The PDK used here is ASAP7 with modified .lib files: the timing, capacitance and power values were changed, while the .lef, .gds and wire RC files are unchanged. All results below are for the modified .lib, and differ from what the original PDK gives.

==> config.mk <==
export PLATFORM = asap7
export DESIGN_NAME = btpipe_out_arbiter
export DESIGN_NICKNAME = d
export VERILOG_FILES = /design/src/rtl/btpipe_arb_pkg.sv /design/src/rtl/btpipe_out_arbiter_rr_select.sv /design/src/rtl/btpipe_out_arbiter.sv
export SDC_FILE = /design/constraint.sdc
export NUM_CORES = 1
export LEC_CHECK = 0
export BC_NLDM_LIB_FILES = /design/modified/asap7sc7p5t_AO_RVT_FF_nldm_211120.lib /design/modified/asap7sc7p5t_INVBUF_RVT_FF_nldm_220122.lib /design/modified/asap7sc7p5t_OA_RVT_FF_nldm_211120.lib /design/modified/asap7sc7p5t_SIMPLE_RVT_FF_nldm_211120.lib /design/modified/asap7sc7p5t_SEQ_RVT_FF_nldm_220123.lib
export BUFFER_PORTS_ARGS = -buffer_cell BUFx4_ASAP7_75t_R
export CORE_ASPECT_RATIO = 2
export CORE_UTILIZATION = 35
export CORNER = BC
export CTS_CLUSTER_SIZE = 40
export DETAILED_ROUTE_END_ITERATION = 12
export GPL_ROUTABILITY_DRIVEN = 0
export GPL_TIMING_DRIVEN = 0
export HOLD_SLACK_MARGIN = 2.0
export PLACE_DENSITY = 0.68
export SLEW_MARGIN = 10
export SYNTH_ARGS = -nofsm -noshare
export SYNTH_HDL_FRONTEND = slang
export SYNTH_SLANG_ARGS = --single-unit
export TNS_END_PERCENT = 30
==> constraint.sdc <==
# times in ps, capacitances in fF
create_clock -name ti_clk -period 310 [get_ports ti_clk]
set_clock_uncertainty 5 [all_clocks]
set_input_delay 31 -clock ti_clk [delete_from_list [all_inputs] [get_ports ti_clk]]
set_output_delay 31 -clock ti_clk [all_outputs]
set_load 2 [all_outputs]
==> src/rtl/btpipe_arb_pkg.sv <==
// Shared constants for the block-granular okBTPipeOut arbiter: header tag,
// FSM state encodings and the header word builder.
package btpipe_arb_pkg;

  localparam logic [7:0] HDR_TAG = 8'hA5;

  localparam logic [1:0] ST_IDLE    = 2'd0;
  localparam logic [1:0] ST_ARMED   = 2'd1;
  localparam logic [1:0] ST_HEADER  = 2'd2;
  localparam logic [1:0] ST_PAYLOAD = 2'd3;

  function automatic logic [15:0] hdr_word(input logic [3:0] ch);
    return {HDR_TAG, 4'h0, ch};
  endfunction

endpackage

==> src/rtl/btpipe_out_arbiter_rr_select.sv <==
// Combinational round-robin pick: first asserted req at or after ptr, wrapping.
module rr_select #(
  parameter int N_CH = 4
) (
  input  logic [N_CH-1:0] req,
  input  logic [3:0]      ptr,
  output logic            valid,
  output logic [3:0]      idx
);

  logic [2*N_CH-1:0] dbl;
  logic [N_CH-1:0]   rot;
  logic [4:0]        sum;

  always_comb begin
    dbl   = {req, req};
    rot   = N_CH'(dbl >> ptr);
    valid = |req;
    sum   = {1'b0, ptr};
    // Scan downward so the lowest rotated position (nearest ptr) wins.
    for (int j = N_CH - 1; j >= 0; j--) begin
      if (rot[j]) sum = {1'b0, ptr} + 5'(j);
    end
    if (sum >= 5'(N_CH)) sum = sum - 5'(N_CH);
    idx = sum[3:0];
  end

endmodule

==> src/rtl/btpipe_out_arbiter.sv <==
// Shares one okBTPipeOut among N_CH FWFT sources, one header-tagged block per
// round-robin grant; all logic in the ti_clk domain.
module btpipe_out_arbiter
  import btpipe_arb_pkg::*;
#(
  parameter int N_CH        = 4,
  parameter int BLOCK_WORDS = 256,
  parameter int CNT_W       = 9
) (
  input  logic                 ti_clk,
  input  logic                 rst_n,
  input  logic                 enable,
  input  logic                 err_clr,
  input  logic                 ep_read,
  input  logic                 ep_blockstrobe,
  output logic [15:0]          ep_datain,
  output logic                 ep_ready,
  input  logic [N_CH-1:0]      ch_ready,
  input  logic [16*N_CH-1:0]   ch_data,
  output logic [N_CH-1:0]      ch_rd,
  output logic [3:0]           grant_ch,
  output logic                 busy,
  output logic                 err
);

  logic [1:0]       state;
  logic [3:0]       ptr;
  logic [CNT_W-1:0] cnt;
  logic             sel_valid;
  logic [3:0]       sel_idx;
  logic             err_set;

  rr_select #(.N_CH(N_CH)) u_rr (
    .req   (ch_ready),
    .ptr   (ptr),
    .valid (sel_valid),
    .idx   (sel_idx)
  );

  assign busy = (state == ST_HEADER) || (state == ST_PAYLOAD);

  // Reads outside a block and strobes anywhere but ARMED are protocol errors.
  assign err_set = (ep_read && !busy) || (ep_blockstrobe && (state != ST_ARMED));

  always_comb begin
    ep_datain = '0;
    ch_rd     = '0;
    case (state)
      ST_HEADER:  ep_datain = hdr_word(grant_ch);
      ST_PAYLOAD: begin
        for (int i = 0; i < N_CH; i++) begin
          if (grant_ch == 4'(i)) begin
            ep_datain = ch_data[16*i +: 16];
            ch_rd[i]  = ep_read && !ep_blockstrobe;
          end
        end
      end
      default: ;
    endcase
  end

  always_ff @(posedge ti_clk or negedge rst_n) begin
    if (!rst_n) begin
      state    <= ST_IDLE;
      ptr      <= '0;
      grant_ch <= '0;
      cnt      <= '0;
      ep_ready <= 1'b0;
      err      <= 1'b0;
    end else begin
      err <= err_set || (err && !err_clr);
      case (state)
        ST_IDLE: begin
          if (enable && sel_valid) begin
            grant_ch <= sel_idx;
            ptr      <= (sel_idx == 4'(N_CH - 1)) ? 4'd0 : sel_idx + 4'd1;
            ep_ready <= 1'b1;
            state    <= ST_ARMED;
          end
        end
        ST_ARMED: begin
          if (ep_blockstrobe) begin
            cnt      <= '0;
            ep_ready <= 1'b0;
            state    <= ST_HEADER;
          end
        end
        ST_HEADER: begin
          if (ep_blockstrobe) begin
            cnt <= '0;
          end else if (ep_read) begin
            cnt   <= CNT_W'(1);
            state <= ST_PAYLOAD;
          end
        end
        default: begin
          // A restart strobe abandons the block; already-popped words are lost.
          if (ep_blockstrobe) begin
            cnt   <= '0;
            state <= ST_HEADER;
          end else if (ep_read) begin
            cnt <= cnt + 1'b1;
            if (cnt == CNT_W'(BLOCK_WORDS - 1)) state <= ST_IDLE;
          end
        end
      endcase
    end
  end

endmodule

==> asap7_excerpts/config.mk <==
# Some lines of asap7/config.mk
# A value set with ?= is a default, which the design's own settings replace.
export DONT_USE_CELLS          = *x1p*_ASAP7* *xp*_ASAP7*
export DONT_USE_CELLS          += SDF* ICG*
export IO_PLACER_H             ?= M4
export IO_PLACER_V             ?= M5
export MIN_ROUTING_LAYER       ?= M2
export MIN_CLK_ROUTING_LAYER   ?= M4
export MAX_ROUTING_LAYER       ?= M7
==> asap7_excerpts/tech.lef <==
# Some lines of asap7/lef/asap7_tech_1x_201209.lef
LAYER M1
  TYPE ROUTING ;
  DIRECTION VERTICAL ;
  PITCH 0.036 ;
  WIDTH 0.018 ;
END M1
LAYER M2
  TYPE ROUTING ;
  DIRECTION HORIZONTAL ;
  WIDTH 0.018 ;
  PITCH 0.045 0.036 ;
END M2
LAYER M3
  TYPE ROUTING ;
  DIRECTION VERTICAL ;
  PITCH 0.036 ;
  WIDTH 0.018 ;
END M3
LAYER M4
  TYPE ROUTING ;
  DIRECTION HORIZONTAL ;
  PITCH 0.048 ;
  WIDTH 0.024 ;
END M4
LAYER M5
  TYPE ROUTING ;
  DIRECTION VERTICAL ;
  PITCH 0.048 ;
  WIDTH 0.024 ;
END M5
LAYER M6
  TYPE ROUTING ;
  DIRECTION HORIZONTAL ;
  PITCH 0.064 ;
  WIDTH 0.032 ;
END M6
LAYER M7
  TYPE ROUTING ;
  DIRECTION VERTICAL ;
  PITCH 0.064 ;
  WIDTH 0.032 ;
  TYPE ROUTING ;
  DIRECTION VERTICAL ;
END M7
# Some lines of asap7/lef/asap7sc7p5t_28_R_1x_220121a.lef
SITE asap7sc7p5t
  CLASS CORE ;
  SIZE 0.054 BY 0.270 ;
END asap7sc7p5t
==> asap7_excerpts/setRC.tcl <==
# Some lines of asap7/setRC.tcl
# kohm/um and fF/um, for estimates until the routed wires are extracted.
set_layer_rc -layer M2 -resistance 4.62311E-02 -capacitance 1.84542E-01
set_layer_rc -layer M3 -resistance 3.63251E-02 -capacitance 1.53955E-01
set_layer_rc -layer M4 -resistance 2.03083E-02 -capacitance 1.89434E-01
set_layer_rc -layer M5 -resistance 1.93005E-02 -capacitance 1.71593E-01
set_layer_rc -layer M6 -resistance 1.18619E-02 -capacitance 1.76146E-01
set_layer_rc -layer M7 -resistance 1.25311E-02 -capacitance 1.47030E-01
set_wire_rc -signal -resistance 3.23151E-02 -capacitance 1.73323E-01
set_wire_rc -clock -resistance 5.13971E-02 -capacitance 1.44549E-01
==> asap7_excerpts/modified/cells.lib <==
/* modified .lib (not the original values) */
/* Excerpt of the modified library that the flow read. It holds, for a selection of cell families,
   the type with the most total area after synthesis of run 1. It also covers part of the worst
   setup path after layout of run 1. Delay tables are given for some arcs of that path, cut to the
   rows and columns near its slews and loads. Where several tables fit an arc's edges, the slowest
   sets its delay; tables that set no delay on this path are left out. Further tables are examples,
   with their first few index points only. Units and nominal conditions, the same in each file, are
   given once. Everything else is left out. */
/* /design/modified/asap7sc7p5t_AO_RVT_FF_nldm_211120.lib (modified) */
library (asap7sc7p5t_AO_RVT_FF_nldm_211120) {
  delay_model : table_lookup;
  capacitive_load_unit (1,ff);
  leakage_power_unit : "1pW";
  time_unit : "1ps";
  voltage_unit : "1V";
  nom_voltage : 0.77;
  lu_table_template (delay_template_7x7_x1) {
    variable_1 : input_net_transition;
    variable_2 : total_output_net_capacitance;
  }
  power_lut_template (power_template_7x7_x1) {
    variable_1 : input_transition_time;
    variable_2 : total_output_net_capacitance;
  }
  cell (AO22x1_ASAP7_75t_R) {
    area : 0.13122;
    leakage_power () {
      value : 60.3772;
    }
    pin (Y) {
      direction : output;
      function : "(A1 * A2) + (B1 * B2)";
      timing () {
        related_pin : "A2";
        timing_sense : positive_unate;
        timing_type : combinational;
        when : "(A1 * !B1 * !B2)";
        cell_rise (delay_template_7x7_x1) {
          index_1 ("10, 20");
          index_2 ("0.72, 1.44, 2.88");
          values ( \
            "21.079, 24.0051, 29.1409", \
            "24.5759, 27.4969, 32.5973" \
          );
        }
      }
      internal_power () {
        related_pin : "B2";
        when : "(!A1 * !A2 * B1)";
        rise_power (power_template_7x7_x1) {
          index_1 ("5, 10");
          index_2 ("0.72, 1.44");
          values ( \
            "0.174118, 0.181238", \
            "0.16821, 0.174915" \
          );
        }
      }
    }
    pin (A1) {
      direction : input;
      capacitance : 0.327946;
    }
    pin (A2) {
      direction : input;
      capacitance : 0.356363;
    }
    pin (B1) {
      direction : input;
      capacitance : 0.347194;
    }
    pin (B2) {
      direction : input;
      capacitance : 0.368242;
    }
  }
}
/* /design/modified/asap7sc7p5t_INVBUF_RVT_FF_nldm_220122.lib (modified) */
library (asap7sc7p5t_INVBUF_RVT_FF_nldm_211120) {
  lu_table_template (delay_template_7x7_x1) {
    variable_1 : input_net_transition;
    variable_2 : total_output_net_capacitance;
  }
  cell (BUFx2_ASAP7_75t_R) {
    area : 0.0729;
    leakage_power () {
      value : 129.598;
    }
    pin (Y) {
      direction : output;
      function : "A";
    }
    pin (A) {
      direction : input;
      capacitance : 0.473174;
    }
  }
  cell (BUFx4_ASAP7_75t_R) {
    area : 0.10206;
    pin (Y) {
      direction : output;
      function : "A";
      timing () {
        related_pin : "A";
        timing_sense : positive_unate;
        timing_type : combinational;
        cell_rise (delay_template_7x7_x1) {
          index_1 ("5, 10, 20");
          index_2 ("2.88, 5.76, 11.52");
          values ( \
            "27.451, 31.5319, 38.414", \
            "29.8241, 34.0029, 40.9471", \
            "34.5924, 38.6394, 45.5017" \
          );
        }
      }
    }
    pin (A) {
      direction : input;
      capacitance : 0.477212;
    }
  }
  cell (BUFx6f_ASAP7_75t_R) {
    area : 0.1458;
    pin (Y) {
      direction : output;
      function : "A";
      timing () {
        related_pin : "A";
        timing_sense : positive_unate;
        timing_type : combinational;
        cell_rise (delay_template_7x7_x1) {
          index_1 ("20, 40");
          index_2 ("2.88, 5.76, 11.52");
          values ( \
            "23.3943, 26.0102, 30.4848", \
            "28.7083, 31.3974, 35.9842" \
          );
        }
      }
    }
    pin (A) {
      direction : input;
      capacitance : 1.09319;
    }
  }
  cell (INVx1_ASAP7_75t_R) {
    area : 0.04374;
    leakage_power () {
      value : 42.0749;
    }
    pin (Y) {
      direction : output;
      function : "!A";
    }
    pin (A) {
      direction : input;
      capacitance : 0.540136;
    }
  }
  cell (INVx2_ASAP7_75t_R) {
    area : 0.05832;
    pin (Y) {
      direction : output;
      function : "!A";
      timing () {
        related_pin : "A";
        timing_sense : negative_unate;
        timing_type : combinational;
        cell_rise (delay_template_7x7_x1) {
          index_1 ("10, 20, 40, 80");
          index_2 ("1.44, 2.88");
          values ( \
            "9.54172, 12.9645", \
            "12.5536, 17.1196", \
            "16.6866, 22.7257", \
            "22.4086, 30.6496" \
          );
        }
      }
    }
    pin (A) {
      direction : input;
      capacitance : 1.04316;
    }
  }
}
/* /design/modified/asap7sc7p5t_OA_RVT_FF_nldm_211120.lib (modified) */
library (asap7sc7p5t_OA_RVT_FF_nldm_211120) {
  lu_table_template (delay_template_7x7_x1) {
    variable_1 : input_net_transition;
    variable_2 : total_output_net_capacitance;
  }
  power_lut_template (power_template_7x7_x1) {
    variable_1 : input_transition_time;
    variable_2 : total_output_net_capacitance;
  }
  cell (OA21x2_ASAP7_75t_R) {
    area : 0.10206;
    leakage_power () {
      value : 143.256;
    }
    pin (Y) {
      direction : output;
      function : "(A1 * B) + (A2 * B)";
      timing () {
        related_pin : "A2";
        timing_sense : positive_unate;
        timing_type : combinational;
        cell_rise (delay_template_7x7_x1) {
          index_1 ("10, 20");
          index_2 ("1.44, 2.88, 5.76");
          values ( \
            "17.7541, 20.4708, 25.1425", \
            "20.6711, 23.3808, 28.0547" \
          );
        }
      }
      internal_power () {
        related_pin : "B";
        when : "(!A1 * A2)";
        rise_power (power_template_7x7_x1) {
          index_1 ("5, 10");
          index_2 ("1.44, 2.88, 5.76");
          values ( \
            "0.232155, 0.242899, 0.254871", \
            "0.225847, 0.235877, 0.248486" \
          );
        }
      }
    }
    pin (A1) {
      direction : input;
      capacitance : 0.599806;
    }
    pin (A2) {
      direction : input;
      capacitance : 0.629035;
    }
    pin (B) {
      direction : input;
      capacitance : 0.617231;
    }
  }
}
/* /design/modified/asap7sc7p5t_SIMPLE_RVT_FF_nldm_211120.lib (modified) */
library (asap7sc7p5t_SIMPLE_RVT_FF_nldm_250407) {
  lu_table_template (delay_template_7x7) {
    variable_1 : input_net_transition;
    variable_2 : total_output_net_capacitance;
  }
  cell (AND2x2_ASAP7_75t_R) {
    area : 0.08748;
    cell_leakage_power : 116.065;
    leakage_power () {
      value : 116.065;
    }
    pin (Y) {
      direction : output;
      function : "(A * B)";
    }
    pin (A) {
      direction : input;
      capacitance : 0.390214;
    }
    pin (B) {
      direction : input;
      capacitance : 0.398138;
    }
  }
  cell (AND4x2_ASAP7_75t_R) {
    area : 0.11664;
    pin (Y) {
      direction : output;
      function : "(A * B * C * D)";
      timing () {
        related_pin : "D";
        timing_sense : positive_unate;
        timing_type : combinational;
        cell_rise (delay_template_7x7) {
          index_1 ("10, 20");
          index_2 ("1.44, 2.88, 5.76, 11.52");
          values ( \
            "35.2592, 39.5467, 46.5228, 58.285", \
            "36.6314, 40.9139, 47.8876, 59.651" \
          );
        }
      }
    }
    pin (A) {
      direction : input;
      capacitance : 0.453225;
    }
    pin (B) {
      direction : input;
      capacitance : 0.423413;
    }
    pin (C) {
      direction : input;
      capacitance : 0.421843;
    }
    pin (D) {
      direction : input;
      capacitance : 0.434078;
    }
  }
  cell (NAND2x1_ASAP7_75t_R) {
    area : 0.08748;
    cell_leakage_power : 92.0087;
    leakage_power () {
      value : 92.0087;
    }
    pin (Y) {
      direction : output;
      function : "(!A) + (!B)";
      timing () {
        related_pin : "A";
        timing_sense : negative_unate;
        timing_type : combinational;
        cell_rise (delay_template_7x7) {
          index_1 ("5, 10");
          index_2 ("0.72, 1.44, 2.88");
          values ( \
            "8.53043, 10.7329, 15.0142", \
            "10.3334, 12.549, 16.8595" \
          );
        }
      }
    }
    pin (A) {
      direction : input;
      capacitance : 0.798445;
    }
    pin (B) {
      direction : input;
      capacitance : 0.799607;
    }
  }
  cell (NOR2x1_ASAP7_75t_R) {
    area : 0.08748;
    cell_leakage_power : 42.2031;
    leakage_power () {
      value : 42.2031;
    }
    pin (Y) {
      direction : output;
      function : "(!A * !B)";
      timing () {
        related_pin : "A";
        timing_sense : negative_unate;
        timing_type : combinational;
        cell_rise (delay_template_7x7) {
          index_1 ("5, 10");
          index_2 ("0.72, 1.44, 2.88");
          values ( \
            "7.34494, 9.38989, 13.3896", \
            "8.66425, 10.7745, 14.7941" \
          );
        }
      }
    }
    pin (A) {
      direction : input;
      capacitance : 1.00228;
    }
    pin (B) {
      direction : input;
      capacitance : 1.01585;
    }
  }
  cell (OR3x1_ASAP7_75t_R) {
    area : 0.08748;
    cell_leakage_power : 98.289;
    leakage_power () {
      value : 98.289;
    }
    pin (Y) {
      direction : output;
      function : "(A) + (B) + (C)";
      timing () {
        related_pin : "A";
        timing_sense : positive_unate;
        timing_type : combinational;
        cell_rise (delay_template_7x7) {
          index_1 ("5, 10, 20");
          index_2 ("0.72, 1.44");
          values ( \
            "12.9812, 15.6859", \
            "14.8099, 17.518", \
            "17.3077, 20.0548" \
          );
        }
      }
    }
    pin (A) {
      direction : input;
      capacitance : 0.549104;
    }
    pin (B) {
      direction : input;
      capacitance : 0.515077;
    }
    pin (C) {
      direction : input;
      capacitance : 0.542865;
    }
  }
  cell (TIEHIx1_ASAP7_75t_R) {
    area : 0.04374;
    cell_leakage_power : 0.622689;
    leakage_power () {
      value : 0.622689;
    }
    pin (H) {
      direction : output;
      function : "1";
    }
  }
  cell (XNOR2x1_ASAP7_75t_R) {
    area : 0.17496;
    cell_leakage_power : 109.125;
    leakage_power () {
      value : 109.125;
    }
    pin (Y) {
      direction : output;
      function : "(A * B) + (!A * !B)";
      timing () {
        related_pin : "A";
        timing_sense : non_unate;
        timing_type : combinational;
        cell_rise (delay_template_7x7) {
          index_1 ("5, 10");
          index_2 ("0.72, 1.44");
          values ( \
            "8.22887, 10.4277", \
            "9.96952, 12.1269" \
          );
        }
      }
    }
    pin (A) {
      direction : input;
      capacitance : 1.46266;
    }
    pin (B) {
      direction : input;
      capacitance : 1.47834;
    }
  }
}
/* /design/modified/asap7sc7p5t_SEQ_RVT_FF_nldm_220123.lib (modified) */
library (asap7sc7p5t_SEQ_RVT_FF_nldm_220123) {
  lu_table_template (delay_template_7x7) {
    variable_1 : input_net_transition;
    variable_2 : total_output_net_capacitance;
  }
  power_lut_template (passive_power_template_7x1) {
    variable_1 : input_transition_time;
  }
  cell (DFFASRHQNx1_ASAP7_75t_R) {
    area : 0.37908;
    leakage_power () {
      value : 259.313;
    }
    pin (QN) {
      direction : output;
      function : "IQN";
      timing () {
        related_pin : "CLK";
        timing_sense : non_unate;
        timing_type : rising_edge;
        cell_fall (delay_template_7x7) {
          index_1 ("20, 40");
          index_2 ("2.88, 5.76");
          values ( \
            "44.9672, 53.4424", \
            "48.6083, 57.0904" \
          );
        }
      }
    }
    pin (CLK) {
      direction : input;
      capacitance : 0.467931;
      internal_power () {
        when : "(!D * !RESETN * !SETN * !QN)";
        rise_power (passive_power_template_7x1) {
          index_1 ("5, 10, 20");
          values ( \
            "0.438195, 0.431855, 0.425713" \
          );
        }
      }
    }
    pin (D) {
      direction : input;
      capacitance : 0.579789;
    }
    pin (RESETN) {
      direction : input;
      capacitance : 0.746705;
    }
    pin (SETN) {
      direction : input;
      capacitance : 1.08295;
    }
    ff (IQN,IQNN) {
      clear : "!SETN";
      clocked_on : "CLK";
      next_state : "!D";
      preset : "!RESETN";
    }
  }
}
The following results are with the modified .lib, not the original.
# --- Yosys cells after proc, flatten, opt, wreduce, memory -nomap -nowiden ---
# Cells that the tools add are included.
totals:
  register_bits: 21
  latchBits: 0
  ram_bits: 0
  rom_bits: 0
  in_bits: 74
  out_inout_bits: 27
  elab_cells: 83
  memories: 0
op_classes:
  n_addsub: 6
  multipliers: 0
  div_mod_pow: 0
  magnitude_cmp: 1
  n_eq_ne: 13
  n_shift: 1
  mux: 33
  bitwise_logic: 1
  reduce_logical: 22
ops:
  columns: ["operator", "count"]
  rows:
  - ["$mux W16", 4]
  - ["$mux W9", 5]
  - ["$pmux W16 S2", 1]
  - ["$pmux W9 S3", 1]
  - ["$mux W5", 4]
  - ["$mux W2", 7]
  - ["$eq A4 B2 Y1 const B", 3]
  - ["$mux W4", 3]
  - ["$add A4 B2 Y5 const B", 2]
  - ["$add A9 B1 Y9 const B", 1]
  - ["$eq A9 B8 Y1 const B", 1]
  - ["$ne A2 B2 Y1 const B", 4]
  - ["$shr A8 B4 Y4", 1]
  - ["$mux W1", 6]
  - ["$pmux W2 S3", 1]
  - ["$reduce_and A3 Y1", 2]
  - ["$reduce_and A6 Y1", 1]
  - ["$add A4 B1 Y5 const B", 1]
  - ["$ge A5 B3 Y1 const B", 1]
  - ["$logic_and A1 B1 Y1", 5]
  - ["$add A4 B1 Y4 const B", 1]
  - ["$eq A2 B2 Y1 const B", 2]
  - ["$eq A4 B1 Y1 const B", 1]
  - ["$logic_not A4 Y1", 1]
  - ["other kinds (13)", 18]

# --- Longest topological paths before layout ---
# Gate-level depths: netlist of run 1.
depth:
  word_depth: 9
  ltp_mapped: 10
  depth_no_buf: 8

# --- Modules after synthesis ---
# A second synthesis of run 1 with hierarchy kept.
unflattened:
  hier_cells: 232
  hier_area_um2: 29.335
modules_own_cells:
  columns: ["module", "n_inst", "cells_each", "area_each_um2", "seq_area_each_um2"]
  rows:
  - ["btpipe_out_arbiter", 1, 191, 25.194, 7.961]
  - ["rr_select", 1, 41, 4.141, 0.000]

# --- Worst setup path after synthesis of run 1 ---
# Ideal clock, no wire load.
synth_path:
  kind: "register -> register"
  from: "register ptr[0]"
  to: "register ptr[2]"
  setup_time_ps: 13.0
  arrival_time_ps: 263.2
  required_ps: 292.0
  path_slack_ps: 28.9
  path_stages_with_launch: 11
  path_buffers: 2
  period_less_slack_ps: 281.1
  cell_sequence: "DFFASRHQNx1 BUFx6f AND2x2 AO21x2 AO22x2 AO221x1 AND2x2 XNOR2x1 OA21x2 AO221x1 BUFx3"
synth_between:
  elab_chain_len: 9
  word_cells_on_any_way: 14
  cone_classes: "add/sub (5); order compare (1); eq/ne (1); shift (1); mux (6)"
synth_rtl:
  columns: ["element", "line", "text"]
  rows:
  - ["start: declaration", "btpipe_out_arbiter.sv:27", "logic [3:0] ptr;"]
  - ["start signal: assignment", "btpipe_out_arbiter.sv:76", "ptr <= (sel_idx == 4'(N_CH - 1)) ? 4'd0 : sel_idx + 4'd1;"]
  - ["$add A4 B2 Y5 or $shr A8 B4 Y4 (tied branches)", "btpipe_out_arbiter_rr_select.sv:22, btpipe_out_arbiter_rr_select.sv:17", null]
  - ["$mux W5 (3 in a row)", "btpipe_out_arbiter_rr_select.sv:22", "if (rot[j]) sum = {1'b0, ptr} + 5'(j);"]
  - ["$mux W5 (*)", "btpipe_out_arbiter_rr_select.sv:22", null]
  - ["$sub A4 B3 Y4 or $ge A5 B3 Y1 (tied branches)", "btpipe_out_arbiter_rr_select.sv:24", "if (sum >= 5'(N_CH)) sum = sum - 5'(N_CH);"]
  - ["$mux W4 (*)", "btpipe_out_arbiter_rr_select.sv:24", null]
  - ["$add A4 B1 Y4 or $eq A4 B2 Y1 (tied branches)", "btpipe_out_arbiter.sv:76", null]
  - ["$mux W4 (*)", "btpipe_out_arbiter.sv:76", null]
# Every way passes the cells marked *; elsewhere a longest branch is shown, timed or not.
# A chain may end at the register's enable or synchronous reset.

# --- Final worst setup path of run 1 ---
layout_path:
  from: "register grant_ch[0]"
  to: "output port ep_datain[9]"
layout_between:
  elab_chain_len: 6
  word_cells_on_any_way: 9
  cone_classes: "eq/ne (3); mux (5); reduce/logical (1)"
layout_rtl:
  columns: ["element", "line", "text"]
  rows:
  - ["start: declaration", "btpipe_out_arbiter.sv:21", "output logic [3:0] grant_ch,"]
  - ["start signal: assignment", "btpipe_out_arbiter.sv:75", "grant_ch <= sel_idx;"]
  - ["$logic_not A4 Y1", "btpipe_out_arbiter.sv:52", "if (grant_ch == 4'(i)) begin"]
  - ["$mux W16 (3 in a row)", "btpipe_out_arbiter.sv:52", null]
  - ["$mux W16 (*)", "btpipe_out_arbiter.sv:52", null]
  - ["$pmux W16 S2 (*)", "btpipe_out_arbiter.sv:48", "case (state)"]
  - ["end: declaration", "btpipe_out_arbiter.sv:16", "output logic [15:0] ep_datain,"]
# Marked as above.

# --- Cells and area after synthesis of run 1, for the excerpt's cell types ---
synth_cells_by_type:
  columns: ["cell_type", "count", "total_area_um2"]
  rows:
  - ["DFFASRHQNx1", 21, 7.961]
  - ["AO22x1", 26, 3.412]
  - ["OA21x2", 30, 3.062]
  - ["AND2x2", 17, 1.487]
  - ["BUFx2", 12, 0.875]
  - ["INVx1", 17, 0.744]
  - ["NOR2x1", 8, 0.700]
  - ["OR3x1", 8, 0.700]
  - ["NAND2x1", 5, 0.437]
  - ["BUFx6f", 2, 0.292]
  - ["XNOR2x1", 1, 0.175]
  - ["INVx2", 1, 0.058]
  - ["TIEHIx1", 1, 0.044]
  - ["types not in the excerpt (20)", 76, 8.442]
  - ["all cells", 225, 28.387]

# --- Cell delays on the worst setup path of the routed design of run 1 ---
# Extracted parasitics: loads include the wires, and delays are computed at the effective capacitance, not at the whole load.
layout_path_start:
  kind: "register -> output"
  launch_clk_at_ps: 61.0
layout_path_arcs:
  columns: ["cell_type", "arc", "edge_in_out", "wire_delay_in_ps", "input_slew_ps", "fanout", "load_cap_fF", "cell_delay_ps", "out_arrival_ps"]
  rows:
  - ["DFFASRHQNx1", "CLK->QN", "rise->fall", 0.0, 26.2, 4, 2.89, 46.0, 107.1]
  - ["INVx2", "A->Y", "fall->rise", 0.2, 23.9, 4, 2.35, 16.4, 123.6]
  - ["AND4x2", "D->Y", "rise->rise", 0.1, 19.9, 8, 5.39, 46.6, 170.3]
  - ["BUFx6f", "A->Y", "rise->rise", 0.6, 32.4, 10, 5.55, 29.0, 199.8]
  - ["AO22x1", "A2->Y", "rise->rise", 0.7, 15.1, 1, 0.68, 22.7, 223.2]
  - ["OA21x2", "A2->Y", "rise->rise", 0.0, 10.5, 1, 0.52, 16.2, 239.5]
  - ["BUFx4", "A->Y", "rise->rise", 0.0, 7.4, 1, 2.71, 28.2, 267.7]
layout_path_end:
  arrival_time_ps: 268.2
  required_ps: 274.0
  path_slack_ps: 5.8

The following results are with the modified .lib, not the original.
==> results of run 1 <==
==> worst max-delay path by stage <==
stage                     cells past startpoint  slack, ps            end
after CTS                                     6          1   ep_datain[6]
after detailed placement                     10         12         ptr[2]
final                                         6          6   ep_datain[9]
after floorplan                              10         29         ptr[2]
after global placement                       10         13         ptr[2]
after global routing                          6         -1  ep_datain[11]
==> kinds of logic after synthesis <==
kind of cell    synth area share, %
simple gates                   18.4
xor+xnor                       1.18
compound gates                 44.7
flops                          28.0
buf+inv                        7.50
other cells                   0.154
==> layout make-up <==
cell class,instances,share of cell area (%)
Buffer,15,3.47
Clock buffer,3,0.708
Clock inverter,1,0.169
Inverter,19,2.16
Multi-Input combinational cell,169,42.3
Sequential cell,21,18.4
Tap cell,92,6.20
Tie cell,21,2.12
Timing Repair Buffer,105,24.4
==> cell usage in the layout (no fill, tap or decap), drive strengths merged, types with 17 or more instances in the layout <==
master     netlist  final
TIEHI            1     21
INV             19     20
AND2            17     17
DFFASRHQN       21     21
OA21            30     30
AO21            25     25
BUF             15    123
AO22            27     27
==> timing repair <==
| action | 4_1_cts | 5_1_grt |
|---|---|---|
| setup buffers | 1 | 1 |
| endpoints found under the hold margin | 22 | 0 |
| endpoints found under the setup margin | 18 | 12 |
| hold buffers | 4 | 0 |
| pin swaps | 0 | 1 |
| gates resized for setup | 12 | 6 |
==> state kept, by name, indices dropped and copies added (netlist names) <==
register  flops
cnt           9
ep_ready      1
err           1
grant_ch      4
ptr           4
state         2
==> per-stage QoR <==
step	std cells	util [%]
after CTS	445	54.9
after detailed placement	436	53.6
final	446	55.1
after floorplan	245	-
after global routing	446	55.1
after global placement	436	53.6
==> worst reg2reg max path, stage by stage (launching register included) <==
cell and delay (ps):
DFFASRHQNx1 40, BUFx6f 26, AND2x2 23, AO21x2 26, AOI22x1 18, AND4x1 39
NOR3x1 23, OR2x2 30, OA21x2 22, AO221x1 26, BUFx3 20
==> per-layer routing <==
metal	part of all wire [%]	vias to the layer above	GRT usage, %
M6	0	0	0
M3	54	148	20.3
M7	0	-	0
M2	32	1415	14.7
M1	-	1075	-
M4	8.3	38	1.93
M5	5.0	0	3.80
==> where the power goes <==
part | internal (W) | switching (W) | leakage (nW)
Clock | 0.0000302 | 0.0000316 | 0.403
Combinational | 0.000416 | 0.000238 | 28.7
Sequential | 0.000158 | 0.0000227 | 3.21
Total | 0.000604 | 0.000292 | 32.3
==> impl_metrics.env, run 1 <==
export IMPL_vias=2676
export IMPL_ys_ff_latch=21
export IMPL_regToRegSetupSlack_ps=11
export IMPL_crit_type="register to output pin"
export IMPL_worst_setup_path_start_kind="register"
export IMPL_ys_seq_area_share_pct=28.0
export IMPL_finalWirelength_um=845
export IMPL_htree_levels=1
export IMPL_numClockSinks=21
export IMPL_yosysTopAreaCell="DFFASRHQNx1"
export IMPL_grt_max_degree=17
export IMPL_critPathTopFamily="buffers and inverters"
export IMPL_path_clk_slew_ps=26
export IMPL_r2r_cells=10
export IMPL_ys_flop_type="DFFASRHQNx1"
export IMPL_tightest_slew_ps=64.2
export IMPL_dr_wl_m4_um=70
export IMPL_root_buffer="BUFx4"
export IMPL_grt_pass1_wl_um=1290
export IMPL_cpMaxStageDelayCell="AND4x2"
export IMPL_worst_setup_path_end_kind="output pin"
export IMPL_status="completed"
export IMPL_ir_worst_vdd_mv=3.50
export IMPL_max_freq_ghz=3.29
export IMPL_start_util_pct=36.2
export IMPL_drive_gt1_share_pct=56.2
export IMPL_worst_path_buf_inv=3
export IMPL_core_sq_um=78.5
export IMPL_path_max_fanout=10
export IMPL_crit_start="grant_ch[0]"
export IMPL_diodes=0
export IMPL_layout_area_seq_sq_um=7.96
export IMPL_worstHoldPathType="input port to register"
export IMPL_synth_area_sq_um=28.4
export IMPL_multiInputGateArea_sq_um=18.3
export IMPL_drt_iter0_drc=56
export IMPL_fp_dieH_um=14.7
export IMPL_cts_tree="built"
export IMPL_dpl_hpwl_um=712
export IMPL_yosysMostFrequentCell="OA21x2"
export IMPL_rsz0062_at_grt="true"
export IMPL_reg2reg_from="ptr[0]"
export IMPL_wire_per_inst_um=1.89
export IMPL_worstSkewPairLatency_ps=61
export IMPL_numCtsBuffers=3
export IMPL_maxSlewViolCount=0
export IMPL_port_buffers=99
export IMPL_cts_max_path_buffers=2
export IMPL_hold_viol=0
export IMPL_hold_ws_ps=12.7
export IMPL_post_route_period_util_pct=98.1
export IMPL_m2Wirelength_um=271
export IMPL_leakagePower_nw=32.3
export IMPL_ys_types=33
export IMPL_route_m3_wl_um=460
export IMPL_power_density_nw_per_um2=20700
export IMPL_path_cells="INVx2, AND4x2, BUFx6f, AO22x1, OA21x2, BUFx4"
export IMPL_setup_slack_ps=5.81
export IMPL_whs_endpoint="ep_ready"
export IMPL_synthCells=225
export IMPL_hold_depth=3
export IMPL_slowest_delay_ps=47
export IMPL_area_growth_pct=52.4
export IMPL_async_flop_share_pct=100
export IMPL_rows=46
export IMPL_final_fill_count=453
export IMPL_die_area_sq_um=123
export IMPL_worstPathArrival_ps=268
export IMPL_nNetsFinal=429
export IMPL_dieWidth_um=8.37
export IMPL_syn_mean_instance_area_sq_um=0.126
export IMPL_first_global_vias=2646
export IMPL_final_cell_area_sq_um=43.3
export IMPL_hp_start="enable"
export IMPL_period_needed_ps=304
export IMPL_reg2reg_to="ptr[2]"
export IMPL_post_place_ws_ps=12.1
export IMPL_grt_overflow=0
export IMPL_relSlewSlack_pct=80.0
export IMPL_synth_top_cell_area_share_pct=28.0
export IMPL_drtAntennaViolNets=0
export IMPL_routed_via_density=6.00
export IMPL_place_area_sq_um=42.0
export IMPL_dr_pass1_iters=3
export IMPL_finalPower_w=0.000897
export IMPL_cp_data_required_time_ps=274
export IMPL_yosys_top_cells_count="OA21x2 (30), AO22x1 (26), AO21x1 (23)"
export IMPL_cap_viol_max_count=0
export IMPL_drc=0
export IMPL_ys_warnings_count=1
export IMPL_setup_viol=0
export IMPL_pin_count=101
export IMPL_tns_ps=0
export IMPL_grt_total_usage_pct=8.49
export IMPL_synth_area_leaders="DFFASRHQNx1 (28%), AO22x1 (12%), OA21x2 (11%)"
Note: power is estimated with default switching activity, not from simulation.
==> run 2, diff against run 1 <==
ABC_AREA = 0   (was not set)
CORE_UTILIZATION = 42   (was 35)
PLACE_DENSITY = 0.78   (was 0.68)
The following results are with the modified .lib, not the original.
==> impl_metrics.env, run 2 (synthesis results as in run 1) <==
export IMPL_finalWirelength_um=841
export IMPL_drc=0
export IMPL_grt_pass1_wl_um=1300
export IMPL_final_common_cell="BUFx4"
export IMPL_drive_gt1_share_pct=56.9
export IMPL_path_clk_slew_ps=27
export IMPL_netSwitchingFraction_pct=30.9
export IMPL_grt_total_usage_pct=9.66
export IMPL_setup_slack_ps=5.28
export IMPL_r2r_cells=10
export IMPL_ir_worst_vdd_mv=15.4
export IMPL_largest_reg_flops=9
export IMPL_hold_ws_ps=7.10
export IMPL_cp_endpoint="ep_datain[11]"
export IMPL_dr_pass1_iters=2
export IMPL_max_freq_ghz=3.28
export IMPL_final_fill_count=380
export IMPL_numClockSinks=21
export IMPL_period_needed_ps=305
export IMPL_internal_power_w=0.000660
export IMPL_post_place_ws_ps=15.1
export IMPL_dp_cells=428
export IMPL_rows=42
export IMPL_grt_max_degree=17
export IMPL_cts_tree="built"
export IMPL_diodes=0
export IMPL_worst_setup_path_end_kind="output pin"
export IMPL_tns_ps=0
export IMPL_dpl_hpwl_um=693
export IMPL_first_global_vias=2719
export IMPL_instances_no_fill=439
export IMPL_drt_iter0_drc=72
export IMPL_numCtsBuffers=3
export IMPL_pin_count=101
export IMPL_core_sq_um=65.5
export IMPL_worst_setup_path_start_kind="register"
export IMPL_start_util_pct=43.3
export IMPL_reg2reg_from="ptr[1]"
export IMPL_reg2reg_to="ptr[2]"
export IMPL_status="completed"
export IMPL_power_density_nw_per_um2=21900
export IMPL_htree_levels=1
export IMPL_postLayoutCoreUtil_pct=66.4
export IMPL_post_route_period_util_pct=98.3
export IMPL_path_max_fanout=10
export IMPL_worstPathArrival_ps=269
export IMPL_dieWidth_um=7.81
export IMPL_maxSlewViolCount=0
export IMPL_hold_viol=0
export IMPL_wire_per_inst_um=1.92
export IMPL_die_area_sq_um=106
export IMPL_cp_data_required_time_ps=274
export IMPL_fp_dieH_um=13.6
export IMPL_worstSkewPairLatency_ps=62
export IMPL_crit_type="register to output pin"
export IMPL_tightest_slew_ps=74.3
export IMPL_rsz0062_at_grt="true"
export IMPL_routed_via_density=6.42
export IMPL_p_sw_w=0.000296
export IMPL_vias=2817
export IMPL_top_register="cnt"
export IMPL_root_buffer="BUFx4"
export IMPL_comb_power_share_pct=69.2
export IMPL_regToRegSetupSlack_ps=10
export IMPL_relSlewSlack_pct=76.8
export IMPL_pwr_share_seq_pct=18.9
export IMPL_top_regs="cnt (9), grant_ch (4), ptr (4)"
export IMPL_cts_max_path_buffers=2
export IMPL_area_growth_pct=53.4
export IMPL_drtAntennaViolNets=0
export IMPL_final_cell_mix="BUFx4 (102), OA21x2 (30), AO22x1 (24), AO21x1 (23)"
export IMPL_nNetsFinal=430
export IMPL_crit_start="grant_ch[0]"
export IMPL_leakagePower_nw=33.1
export IMPL_worstHoldPathType="input port to asynchronous set/reset pin"
export IMPL_cap_viol_max_count=0
export IMPL_grt_overflow=0
export IMPL_setup_viol=0
export IMPL_port_buffers=99
export IMPL_power_frac_clock_pct=11.9
run 2: cell types whose count changed in the layout (fill, tap and decap cells not counted), sizes merged:
cell	change
BUF	+2
INV	-1
run 2: per-layer routing:
layer,GRT usage (%),wire [um],up-vias
M2,17.6,259,1531
M6,0,0,0
M3,22.4,450,156
M4,2.28,78,54
M5,4.06,53,0
M1,-,-,1076
M7,0,0,-
run 2: how the worst min path moves through the flow:
stage	startpoint	end
floorplan	rst_n	cnt[0]
global placement	cnt[8]	cnt[8]
detailed placement	cnt[8]	cnt[8]
CTS	rst_n	grant_ch[1]
global route	rst_n	grant_ch[1]
finish	rst_n	grant_ch[1]
run 2: worst max-delay path, cell delays in order (launching register included):
cell,delay (ps)
DFFASRHQNx1,46
INVx2,16
AND4x2,45
BUFx6f,29
AO22x1,23
OA21x2,17
BUFx4,28
run 2: final cells by class:
cell class | instances | area (sq um) | area share, %
Multi-Input combinational cell | 169 | 18.4 | 42.2
Timing Repair Buffer | 106 | 10.7 | 24.5
Sequential cell | 21 | 7.96 | 18.3
Tap cell | 84 | 2.45 | 5.63
Buffer | 15 | 1.50 | 3.45
Inverter | 19 | 0.919 | 2.11
Tie cell | 21 | 0.919 | 2.11
Clock buffer | 4 | 0.744 | 1.71
run 2: power groups by stage:
| stage | clock network (W) | logic [W] | registers, W |
|---|---|---|---|
| 2_1_floorplan | 0 | 0.000430 | 0.000181 |
| 3_3_place_gp | 0 | 0.000624 | 0.000183 |
| 3_5_place_dp | 0 | 0.000626 | 0.000184 |
| 4_1_cts | 0.000114 | 0.000643 | 0.000180 |
| 5_1_grt | 0.000117 | 0.000685 | 0.000182 |
| 6_report | 0.000114 | 0.000661 | 0.000181 |
run 2: metrics by stage:
| step | area [sq um] | power [W] |
|---|---|---|
| finish | 43.5 | 0.000955 |
| global route | 43.5 | 0.000985 |
| CTS | 43.1 | 0.000937 |
| detailed placement | 41.8 | 0.000810 |
| global placement | 41.8 | 0.000807 |
| floorplan | 29.3 | 0.000611 |
run 2: what timing repair did:
| action | in CTS | in global routing |
|---|---|---|
| hold endpoints to repair | 22 | 0 |
| setup buffers | 1 | 2 |
| pin swaps | 0 | 1 |
| endpoints found under the setup margin | 18 | 15 |
| gates resized for setup | 10 | 9 |
| hold buffers | 4 | 0 |
